`src/rtl/rv32i_lsu.sv`:
```
// RV32I load/store unit: single-outstanding req/ack access to data memory.
// Optional misaligned-access trap enabled by RV32I_LSU_MISALIGN_TRAP_EN.
module rv32i_lsu #(
    parameter int unsigned TIMEOUT_CYCLES = 255
) (
    input  logic        clk,
    input  logic        rst,
    input  logic        req_valid,
    output logic        req_ready,
    input  logic        req_we,
    input  logic [2:0]  req_funct3,
    input  logic [31:0] req_addr,
    input  logic [31:0] req_wdata,
    input  logic [4:0]  req_rd,
    output logic        mem_req,
    output logic        mem_we,
    output logic [31:0] mem_addr,
    output logic [31:0] mem_wdata,
    output logic [3:0]  mem_wstrb,
    input  logic        mem_ack,
    input  logic [31:0] mem_rdata,
    output logic        resp_valid,
    output logic [31:0] resp_rdata,
    output logic [4:0]  resp_rd,
    output logic        resp_misaligned,
    output logic        resp_illegal,
    output logic        resp_timeout
);

    typedef enum logic [1:0] {IDLE, REQ, RESP} state_t;

    localparam logic [7:0] TO_LAST = 8'(TIMEOUT_CYCLES - 1);

    state_t      state_q, state_d;
    logic [31:0] addr_q, addr_d;
    logic [31:0] wdata_q, wdata_d;
    logic [31:0] rdata_q, rdata_d;
    logic [2:0]  f3_q, f3_d;
    logic        we_q, we_d;
    logic [4:0]  rd_q, rd_d;
    logic [7:0]  cnt_q, cnt_d;
    logic        mis_q, mis_d;
    logic        ill_q, ill_d;
    logic        to_q, to_d;

    logic        illegal;
    logic        misal;
    logic [7:0]  ld_b;
    logic [15:0] ld_h;
    logic [31:0] ld_data;
    logic [31:0] st_data;
    logic [3:0]  st_strb;

    assign illegal = req_we ? (req_funct3 > 3'b010)
                            : (req_funct3 == 3'b011 || req_funct3[2:1] == 2'b11);

`ifdef RV32I_LSU_MISALIGN_TRAP_EN
    // An illegal funct3 takes precedence so only one flag is ever raised.
    assign misal = !illegal &&
                   ((req_funct3[1:0] == 2'b01 && req_addr[0]) ||
                    (req_funct3[1:0] == 2'b10 && req_addr[1:0] != 2'b00));
`else
    assign misal = 1'b0;
`endif

    assign ld_b = 8'(mem_rdata >> {addr_q[1:0], 3'b000});
    assign ld_h = 16'(mem_rdata >> {addr_q[1], 4'b0000});

    always_comb begin
        ld_data = '0;
        unique case (f3_q)
            3'b000:  ld_data = {{24{ld_b[7]}}, ld_b};
            3'b001:  ld_data = {{16{ld_h[15]}}, ld_h};
            3'b010:  ld_data = mem_rdata;
            3'b100:  ld_data = {24'h0, ld_b};
            3'b101:  ld_data = {16'h0, ld_h};
            default: ld_data = '0;
        endcase
    end

    // Offsets are masked to natural alignment for halfword and word.
    always_comb begin
        st_data = wdata_q;
        st_strb = 4'b1111;
        unique case (f3_q[1:0])
            2'b00: begin
                st_data = {4{wdata_q[7:0]}};
                st_strb = 4'b0001 << addr_q[1:0];
            end
            2'b01: begin
                st_data = {2{wdata_q[15:0]}};
                st_strb = 4'b0011 << {addr_q[1], 1'b0};
            end
            default: ;
        endcase
    end

    always_comb begin
        state_d = state_q;
        addr_d  = addr_q;
        wdata_d = wdata_q;
        rdata_d = rdata_q;
        f3_d    = f3_q;
        we_d    = we_q;
        rd_d    = rd_q;
        cnt_d   = cnt_q;
        mis_d   = mis_q;
        ill_d   = ill_q;
        to_d    = to_q;
        unique case (state_q)
            IDLE: begin
                if (req_valid) begin
                    addr_d  = req_addr;
                    wdata_d = req_wdata;
                    f3_d    = req_funct3;
                    we_d    = req_we;
                    rd_d    = req_rd;
                    rdata_d = '0;
                    cnt_d   = '0;
                    ill_d   = illegal;
                    mis_d   = misal;
                    to_d    = 1'b0;
                    state_d = (illegal || misal) ? RESP : REQ;
                end
            end
            REQ: begin
                if (mem_ack) begin
                    rdata_d = we_q ? 32'h0 : ld_data;
                    state_d = RESP;
                end else if (cnt_q == TO_LAST) begin
                    to_d    = 1'b1;
                    state_d = RESP;
                end else begin
                    cnt_d = cnt_q + 8'd1;
                end
            end
            RESP:    state_d = IDLE;
            default: state_d = IDLE;
        endcase
    end

    always_ff @(posedge clk or posedge rst) begin
        if (rst) begin
            state_q <= IDLE;
            addr_q  <= '0;
            wdata_q <= '0;
            rdata_q <= '0;
            f3_q    <= '0;
            we_q    <= 1'b0;
            rd_q    <= '0;
            cnt_q   <= '0;
            mis_q   <= 1'b0;
            ill_q   <= 1'b0;
            to_q    <= 1'b0;
        end else begin
            state_q <= state_d;
            addr_q  <= addr_d;
            wdata_q <= wdata_d;
            rdata_q <= rdata_d;
            f3_q    <= f3_d;
            we_q    <= we_d;
            rd_q    <= rd_d;
            cnt_q   <= cnt_d;
            mis_q   <= mis_d;
            ill_q   <= ill_d;
            to_q    <= to_d;
        end
    end

    assign req_ready       = (state_q == IDLE);
    assign mem_req         = (state_q == REQ);
    assign mem_we          = mem_req && we_q;
    assign mem_addr        = {addr_q[31:2], 2'b00};
    assign mem_wdata       = mem_we ? st_data : 32'h0;
    assign mem_wstrb       = mem_we ? st_strb : 4'b0000;
    assign resp_valid      = (state_q == RESP);
    assign resp_rdata      = resp_valid ? rdata_q : 32'h0;
    assign resp_rd         = rd_q;
    assign resp_misaligned = resp_valid && mis_q;
    assign resp_illegal    = resp_valid && ill_q;
    assign resp_timeout    = resp_valid && to_q;

endmodule
```
`config.mk`:
```
export PLATFORM = asap7
export DESIGN_NAME = rv32i_lsu
export DESIGN_NICKNAME = d
export VERILOG_FILES = /design/src/rtl/rv32i_lsu.sv
export SDC_FILE = /design/constraint.sdc
export NUM_CORES = 1
export LEC_CHECK = 0
export BUFFER_PORTS_ARGS = -buffer_cell BUFx2_ASAP7_75t_R
export CAP_MARGIN = 0
export CORE_ASPECT_RATIO = 0.75
export CORE_UTILIZATION = 35
export CORNER = WC
export CTS_BUF_LIST = BUFx2_ASAP7_75t_R
export DETAILED_ROUTE_END_ITERATION = 10
export GPL_TIMING_DRIVEN = 1
export HOLD_SLACK_MARGIN = 6.0
export MAX_ROUTING_LAYER = M5
export SLEW_MARGIN = 20
export SYNTH_ARGS = -nofsm -noshare
export SYNTH_HDL_FRONTEND = slang
export SYNTH_SLANG_ARGS = --single-unit
```
`constraint.sdc`:
```
# times in ps, capacitances in fF
create_clock -name clk -period 627 [get_ports clk]
set_clock_uncertainty 5 [all_clocks]
set_input_delay 94.05 -clock clk [delete_from_list [all_inputs] [get_ports clk]]
set_output_delay 94.05 -clock clk [all_outputs]
set_load 5 [all_outputs]
```
`asap7_excerpts/config.mk`:
```
# From asap7/config.mk (excerpt)
# A value set with ?= is a default, which the design's own settings replace.
export DONT_USE_CELLS          = *x1p*_ASAP7* *xp*_ASAP7*
export DONT_USE_CELLS          += SDF* ICG*
export IO_PLACER_H             ?= M4
export IO_PLACER_V             ?= M5
export MIN_ROUTING_LAYER       ?= M2
export MIN_CLK_ROUTING_LAYER   ?= M4
export MAX_ROUTING_LAYER       ?= M7
```
`asap7_excerpts/tech.lef`:
```
# From asap7/lef/asap7_tech_1x_201209.lef (excerpt)
LAYER M1
  TYPE ROUTING ;
  DIRECTION VERTICAL ;
  PITCH 0.036 ;
  WIDTH 0.018 ;
END M1
LAYER M2
  TYPE ROUTING ;
  DIRECTION HORIZONTAL ;
  WIDTH 0.018 ;
  PITCH 0.045 0.036 ;
END M2
LAYER M3
  TYPE ROUTING ;
  DIRECTION VERTICAL ;
  PITCH 0.036 ;
  WIDTH 0.018 ;
END M3
LAYER M4
  TYPE ROUTING ;
  DIRECTION HORIZONTAL ;
  PITCH 0.048 ;
  WIDTH 0.024 ;
END M4
LAYER M5
  TYPE ROUTING ;
  DIRECTION VERTICAL ;
  PITCH 0.048 ;
  WIDTH 0.024 ;
END M5
LAYER M6
  TYPE ROUTING ;
  DIRECTION HORIZONTAL ;
  PITCH 0.064 ;
  WIDTH 0.032 ;
END M6
LAYER M7
  TYPE ROUTING ;
  DIRECTION VERTICAL ;
  PITCH 0.064 ;
  WIDTH 0.032 ;
  TYPE ROUTING ;
  DIRECTION VERTICAL ;
END M7
# From asap7/lef/asap7sc7p5t_28_R_1x_220121a.lef (excerpt)
SITE asap7sc7p5t
  CLASS CORE ;
  SIZE 0.054 BY 0.270 ;
END asap7sc7p5t
```
`asap7_excerpts/setRC.tcl`:
```
# From asap7/setRC.tcl (excerpt)
# kohm/um and fF/um, for estimates until the routed wires are extracted.
set_layer_rc -layer M2 -resistance 4.62311E-02 -capacitance 1.84542E-01
set_layer_rc -layer M3 -resistance 3.63251E-02 -capacitance 1.53955E-01
set_layer_rc -layer M4 -resistance 2.03083E-02 -capacitance 1.89434E-01
set_layer_rc -layer M5 -resistance 1.93005E-02 -capacitance 1.71593E-01
set_layer_rc -layer M6 -resistance 1.18619E-02 -capacitance 1.76146E-01
set_layer_rc -layer M7 -resistance 1.25311E-02 -capacitance 1.47030E-01
set_wire_rc -signal -resistance 3.23151E-02 -capacitance 1.73323E-01
set_wire_rc -clock -resistance 5.13971E-02 -capacitance 1.44549E-01
```
`asap7_excerpts/cells.lib`:
```
/* An excerpt, not the whole library; the values are those that the flow read. It holds, for a
   selection of cell families, the type with the most total area after synthesis. Some cells of the
   worst setup path after layout are included. Delay tables are given for some arcs of that path,
   cut to the rows and columns near its slews and loads. Where several tables fit an arc's edges,
   the slowest sets its delay; tables that set no delay on this path are left out. The other tables
   are samples, cut to their first index points. All files have the units and conditions of the
   first. Other cells, attributes and tables are omitted. */
/* asap7/lib/NLDM/asap7sc7p5t_INVBUF_RVT_SS_nldm_220122.lib.gz */
library (asap7sc7p5t_INVBUF_RVT_SS_nldm_211120) {
  delay_model : table_lookup;
  capacitive_load_unit (1,ff);
  leakage_power_unit : "1pW";
  time_unit : "1ps";
  voltage_unit : "1V";
  nom_temperature : 100;
  nom_voltage : 0.63;
  operating_conditions (PVT_0P63V_100C) {
    process : 1;
    temperature : 100;
    voltage : 0.63;
  }
  lu_table_template (delay_template_7x7_x1) {
    variable_1 : input_net_transition;
    variable_2 : total_output_net_capacitance;
  }
  cell (BUFx2_ASAP7_75t_R) {
    area : 0.0729;
    leakage_power () {
      value : 1885.9;
    }
    pin (Y) {
      direction : output;
      function : "A";
      max_capacitance : 92.16;
      timing () {
        related_pin : "A";
        timing_sense : positive_unate;
        timing_type : combinational;
        cell_fall (delay_template_7x7_x1) {
          index_1 ("10, 20, 40");
          index_2 ("2.88, 5.76, 11.52");
          values ( \
            "33.9744, 41.8852, 56.3616", \
            "37.607, 45.5072, 60.0092", \
            "44.6455, 52.5143, 66.8659" \
          );
        }
      }
    }
    pin (A) {
      direction : input;
      capacitance : 0.5065;
      rise_capacitance : 0.5065;
      fall_capacitance : 0.506375;
    }
  }
  cell (INVx3_ASAP7_75t_R) {
    area : 0.0729;
    pin (Y) {
      direction : output;
      function : "!A";
      max_capacitance : 92.16;
      timing () {
        related_pin : "A";
        timing_sense : negative_unate;
        timing_type : combinational;
        cell_rise (delay_template_7x7_x1) {
          index_1 ("20, 40, 80");
          index_2 ("11.52, 23.04");
          values ( \
            "35.0887, 59.7013", \
            "42.6919, 67.225", \
            "56.9898, 82.3563" \
          );
        }
      }
    }
    pin (A) {
      direction : input;
      capacitance : 1.64217;
      rise_capacitance : 1.64217;
      fall_capacitance : 1.6398;
    }
  }
}
/* asap7/lib/NLDM/asap7sc7p5t_OA_RVT_SS_nldm_211120.lib.gz */
library (asap7sc7p5t_OA_RVT_SS_nldm_211120) {
  lu_table_template (delay_template_7x7_x1) {
    variable_1 : input_net_transition;
    variable_2 : total_output_net_capacitance;
  }
  cell (OA211x2_ASAP7_75t_R) {
    area : 0.11664;
    pin (Y) {
      direction : output;
      function : "(A1 * B * C) + (A2 * B * C)";
      max_capacitance : 92.16;
      timing () {
        related_pin : "C";
        timing_sense : positive_unate;
        timing_type : combinational;
        when : "(A1 * A2 * B)";
        cell_fall (delay_template_7x7_x1) {
          index_1 ("20, 40");
          index_2 ("1.44, 2.88");
          values ( \
            "60.2558, 66.5479", \
            "67.6786, 73.9354" \
          );
        }
      }
    }
    pin (A1) {
      direction : input;
      capacitance : 0.452518;
      rise_capacitance : 0.450054;
      fall_capacitance : 0.452518;
    }
    pin (A2) {
      direction : input;
      capacitance : 0.481403;
      rise_capacitance : 0.481403;
      fall_capacitance : 0.480953;
    }
    pin (B) {
      direction : input;
      capacitance : 0.364942;
      rise_capacitance : 0.364942;
      fall_capacitance : 0.359935;
    }
    pin (C) {
      direction : input;
      capacitance : 0.375156;
      rise_capacitance : 0.375156;
      fall_capacitance : 0.368269;
    }
  }
  cell (OA21x2_ASAP7_75t_R) {
    area : 0.10206;
    leakage_power () {
      value : 2495.68;
    }
    pin (Y) {
      direction : output;
      function : "(A1 * B) + (A2 * B)";
      max_capacitance : 92.16;
    }
    pin (A1) {
      direction : input;
      capacitance : 0.513005;
      rise_capacitance : 0.508331;
      fall_capacitance : 0.513005;
    }
    pin (A2) {
      direction : input;
      capacitance : 0.542924;
      rise_capacitance : 0.542924;
      fall_capacitance : 0.542145;
    }
    pin (B) {
      direction : input;
      capacitance : 0.531608;
      rise_capacitance : 0.531608;
      fall_capacitance : 0.525547;
    }
  }
}
/* asap7/lib/NLDM/asap7sc7p5t_SEQ_RVT_SS_nldm_220123.lib */
library (asap7sc7p5t_SEQ_RVT_SS_nldm_220123) {
  lu_table_template (delay_template_7x7) {
    variable_1 : input_net_transition;
    variable_2 : total_output_net_capacitance;
  }
  power_lut_template (passive_power_template_7x1) {
    variable_1 : input_transition_time;
  }
  cell (DFFASRHQNx1_ASAP7_75t_R) {
    area : 0.37908;
    leakage_power () {
      value : 4004.39;
    }
    pin (QN) {
      direction : output;
      function : "IQN";
      max_capacitance : 46.08;
      timing () {
        related_pin : "CLK";
        timing_sense : non_unate;
        timing_type : rising_edge;
        cell_fall (delay_template_7x7) {
          index_1 ("20, 40, 80, 160");
          index_2 ("1.44, 2.88, 5.76");
          values ( \
            "95.2297, 109.433, 129.978", \
            "102.134, 116.347, 136.878", \
            "113.186, 127.4, 147.952", \
            "128.851, 143.06, 163.615" \
          );
        }
      }
    }
    pin (CLK) {
      direction : input;
      capacitance : 0.433982;
      rise_capacitance : 0.433982;
      fall_capacitance : 0.433396;
      internal_power () {
        when : "(!D * !RESETN * !SETN * !QN)";
        rise_power (passive_power_template_7x1) {
          index_1 ("5, 10, 20");
          values ( \
            "0.212268, 0.210696, 0.208206" \
          );
        }
      }
    }
    pin (D) {
      direction : input;
      capacitance : 0.527811;
      rise_capacitance : 0.527811;
      fall_capacitance : 0.521693;
    }
    pin (RESETN) {
      direction : input;
      capacitance : 0.704025;
      rise_capacitance : 0.704025;
      fall_capacitance : 0.701066;
    }
    pin (SETN) {
      direction : input;
      capacitance : 1.02641;
      rise_capacitance : 1.02641;
      fall_capacitance : 1.0259;
    }
    ff (IQN,IQNN) {
      clear : "!SETN";
      clocked_on : "CLK";
      next_state : "!D";
      preset : "!RESETN";
    }
  }
}
/* asap7/lib/NLDM/asap7sc7p5t_SIMPLE_RVT_SS_nldm_211120.lib.gz */
library (asap7sc7p5t_SIMPLE_RVT_SS_nldm_211120) {
  lu_table_template (delay_template_7x7_x1) {
    variable_1 : input_net_transition;
    variable_2 : total_output_net_capacitance;
  }
  cell (NAND2x1_ASAP7_75t_R) {
    area : 0.08748;
    pin (Y) {
      direction : output;
      function : "(!A) + (!B)";
      max_capacitance : 46.08;
      timing () {
        related_pin : "A";
        timing_sense : negative_unate;
        timing_type : combinational;
        cell_fall (delay_template_7x7_x1) {
          index_1 ("40, 80");
          index_2 ("0.72, 1.44");
          values ( \
            "18.3263, 22.4295", \
            "23.3257, 28.7459" \
          );
        }
      }
    }
    pin (A) {
      direction : input;
      capacitance : 0.924899;
      rise_capacitance : 0.924899;
      fall_capacitance : 0.89242;
    }
    pin (B) {
      direction : input;
      capacitance : 0.924444;
      rise_capacitance : 0.924352;
      fall_capacitance : 0.924444;
    }
  }
}
```
== Use of the excerpt's cells after synthesis ==
{| class="wikitable"
|+ Instances and area
! cell !! number !! area (sq um)
|-
| DFFASRHQNx1 || 117 || 44.352
|-
| OA21x2 || 73 || 7.450
|-
| BUFx2 || 92 || 6.707
|-
| NAND2x1 || 67 || 5.861
|-
| OA211x2 || 29 || 3.383
|-
| INVx3 || 1 || 0.073
|-
| types not in the excerpt (27) || 322 || 29.904
|-
| total || 701 || 97.730
|}

== Worst setup path after layout, arc by arc ==
With extracted wires. A load is pins plus wire; the timer also models wire resistance, so a delay can differ from the table's value at that load.

* Path type: flip-flop to output port
* Clock arrival at the launching flip-flop: 123.9 ps

{| class="wikitable"
|+ Arc by arc
! cell !! arc !! edge in and out !! wire delay to the input (ps) !! input transition (ps) !! output load (fF) !! cell delay (ps)
|-
| DFFASRHQNx1 || CLK -> QN || rise -> fall || 0.0 || 53.1 || 3.44 || 123.9
|-
| INVx3 || A -> Y || fall -> rise || 0.3 || 66.5 || 12.59 || 53.8
|-
| BUFx3 || A -> Y || rise -> rise || 2.1 || 74.3 || 11.59 || 64.3
|-
| NAND2x1 || A -> Y || rise -> fall || 3.0 || 65.5 || 0.68 || 21.2
|-
| OA211x2 || C -> Y || fall -> fall || 0.1 || 21.6 || 0.77 || 57.9
|-
| BUFx2 || A -> Y || fall -> fall || 0.1 || 20.7 || 5.18 || 43.9
|}

* Arrival: 495.0 ps
* Data required time: 528.0 ps
* Slack: 33.0 ps

==> metrics.cfg <==
[route]
drc=0
wl_mm=2.55
routedWlPerCell_um=2.04
ant_nets=0
first_iter_violations=173
dr.pass1.iters=4
post_drt_via_cell_ratio=6.39
dr_total_vias=7993

[hold_path]
hold_depth=4
min_to=rdata_q[24]$_DFFE_PP0P_
hp-class=input port to register
holdCritStartpoint=mem_rdata[24]

[synth]
yosysSeqAreaShare=0.454
synth_xor_area_frac=0.00328
async_flop_share=1.00
syn_inst=701
syn_area_sq_um=97.7
synthFlopType=DFFASRHQNx1
ys_ff_latch=117
synth_comb_area_leader=compound AO/OA/AOI/OAI gates
yosys.area_share.simple=0.193
synth_area_leaders=DFFASRHQNx1 45%, OA21x2 7.6%, BUFx2 6.9%, NAND2x1 6.0%, OR2x2 5.4%
syn_avg_cell_area_sq_um=0.139
ys_warn_count=1
synth_top_area_cell=DFFASRHQNx1
synth_fa_ha_area_frac=0
synth-compound-area-share=0.236
synth_cell_types=33
synth_top_area_frac=0.454

[power_and_ir_drop]
seq_power_share=0.329
vdd_ir_drop_max_mv=1.74
p_per_area_mw_per_mm2=6360
p_leak_nw=1370
intPower_mw=0.467
power.switching_mw=0.358
power_frac_comb=0.550
p_sw_frac=0.433
pwr-share-clk=0.121

[grt]
overflow=0
grt_pass1_wl_mm=3.75
globalRouteTotalUtil=0.112
grt_max_degree=60
grt_pass1_vias=7125

[cts]
cts_made_buffers=17
clock_sinks=117
clockBufferDepth=2
clock_latency_ps=124
cts_max_level=4
cts_root_buf=BUFx2
cts_tree=done
clk_pin_slew_ps=53

[critical_path]
worstPathMaxFanout=15
r2r_cells=5
cp.required_ps=528
reg2reg_slack_ps=113
end_kind=output port
critPathKind=register to output port
reg2reg_from=f3_q[2]$_DFFE_PP0P_
timing.rr.end=rdata_q[16]$_DFFE_PP0P_
arrival_ps=495
cp-start-kind=register

[sta]
slew_headroom=0.371
period_minus_slack_ps=594
rsz0062_at_grt=no
timing.final.ws_setup_ps=33.0
max_freq_ghz=1.68
setup_violations=0
tightest_slew_ps=201
timing.setup.tns_ps=0
drv_slew=0
post-route-period-util=0.947
hold_viol=0

[place]
gp_congestion=0.636
hpwlAfterDp_mm=1.82
pre_cts_slack_ps=50.6
portBuffers=217

[layout]
nFillCells=1428
syn_to_final_growth_pct=32.7
fin_nets=1240
layout_commonest_cell=BUFx2
mostFrequentLayoutCells=398 x BUFx2, 117 x DFFASRHQNx1, 117 x TIEHIx1
antenna_cells=0
drive_gt1_frac=0.563

[die]
start_util=0.355
die-area_sq_um=351
rows=53
die_h_um=16.5
fp.dieW_um=21.3
pin_count=221
coreArea_sq_um=275

[flow_run]
maxCapViolCount=0

[status]
outcome=finished, final reports clean

[logic make-up (layout without fill, tap and decap cells)]
kind of cell / Yosys count / count (layout)
simple gates: 211 / 211
buf+inv: 171 / 496
compound gates: 198 / 198
xor+xnor: 2 / 2
other cells: 2 / 120
flops: 117 / 117
[synthesized netlist by cell type, types with 20 or more instances]
| master | n |
|---|---|
| DFFASRHQNx1 | 117 |
| BUFx2 | 92 |
| OA21x2 | 73 |
| INVx1 | 69 |
| NAND2x1 | 67 |
| OR2x2 | 60 |
| AO21x1 | 29 |
| OA211x2 | 29 |
| AND3x1 | 26 |
| AND2x2 | 22 |
| OAI21x1 | 22 |
| NOR2x1 | 20 |
[worst max path at each step]
| stage | start | end | cells after the start |
|---|---|---|---|
| 6_report | f3_q[1]$_DFFE_PP0P_ | mem_wdata[22] | 5 |
| 5_1_grt | f3_q[1]$_DFFE_PP0P_ | mem_wdata[22] | 5 |
| 4_1_cts | f3_q[1]$_DFFE_PP0P_ | mem_wdata[9] | 6 |
| 3_5_place_dp | state_q[1]$_DFFE_PP0P_ | mem_wstrb[1] | 5 |
| 3_3_place_gp | state_q[1]$_DFFE_PP0P_ | mem_wstrb[1] | 5 |
| 2_1_floorplan | state_q[1]$_DFFE_PP0P_ | mem_wstrb[3] | 7 |
[registers in the layout (all words and copies together) (netlist names)]
| signal | cells |
|---|---|
| state_q | 2 |
| ill_q | 1 |
| cnt_q | 8 |
| f3_q | 3 |
| rdata_q | 32 |
| resp_rd | 5 |
| wdata_q | 32 |
| addr_q | 32 |
| to_q | 1 |
| we_q | 1 |
[per-stage QoR]
| stage | cells | area [sq um] | total power [mW] | hold WS, ps | util |
|---|---|---|---|---|---|
| after floorplan | 819 | 103 | 0.659 | 77.3 | - |
| after global placement | 1056 | 115 | 0.708 | 80.1 | 0.419 |
| after detailed placement | 1056 | 115 | 0.708 | 80.5 | 0.419 |
| after CTS | 1196 | 126 | 0.821 | 6.27 | 0.457 |
| after global routing | 1250 | 130 | 0.857 | 7.00 | 0.472 |
| final | 1250 | 130 | 0.826 | 21.5 | 0.472 |
[final cells by class]
class	instances	area (sq um)	area share
clock buffers	17	1.24	0.00955
clock inverters	15	1.14	0.00877
inverters	72	3.31	0.0255
multi-input cells	411	42.3	0.326
flip-flops and latches	117	44.4	0.342
well taps	106	3.09	0.0238
tie cells	120	5.25	0.0405
repair buffers	392	29.0	0.224
[critical path, cell delays in order (launching register included)]
cell and delay (ps):
DFFASRHQNx1 124, INVx3 54, BUFx3 64, NAND2x1 21, OA211x2 58, BUFx2 44
[repair_timing]
item | CTS | global route
setup buffers | 8 | 0
resized for setup | 2 | 5
pin swaps | 2 | 0
hold buffers | 100 | 54
hold endpoints to repair | 127 | 54
gates cloned | 0 | 0
setup endpoints to repair | 38 | 25
[power by group through the flow]
stage,sequential [mW],clock [mW],combinational (mW)
2_1_floorplan,0.265,0,0.394
3_5_place_dp,0.279,0,0.429
6_report,0.271,0.0999,0.454
5_1_grt,0.275,0.108,0.474
4_1_cts,0.271,0.103,0.447
3_3_place_gp,0.279,0,0.428
[routing by layer]
| layer | routed length [um] | GRT usage | vias up |
|---|---|---|---|
| M1 | - | - | 3027 |
| M2 | 1070 | 0.214 | 4324 |
| M3 | 1090 | 0.145 | 517 |
| M4 | 270 | 0.0354 | 125 |
| M5 | 130 | 0.0302 | 0 |
| M6 | 0 | - | 0 |
| M7 | 0 | - | - |
Note: power is estimated with default switching activity, not from simulation.
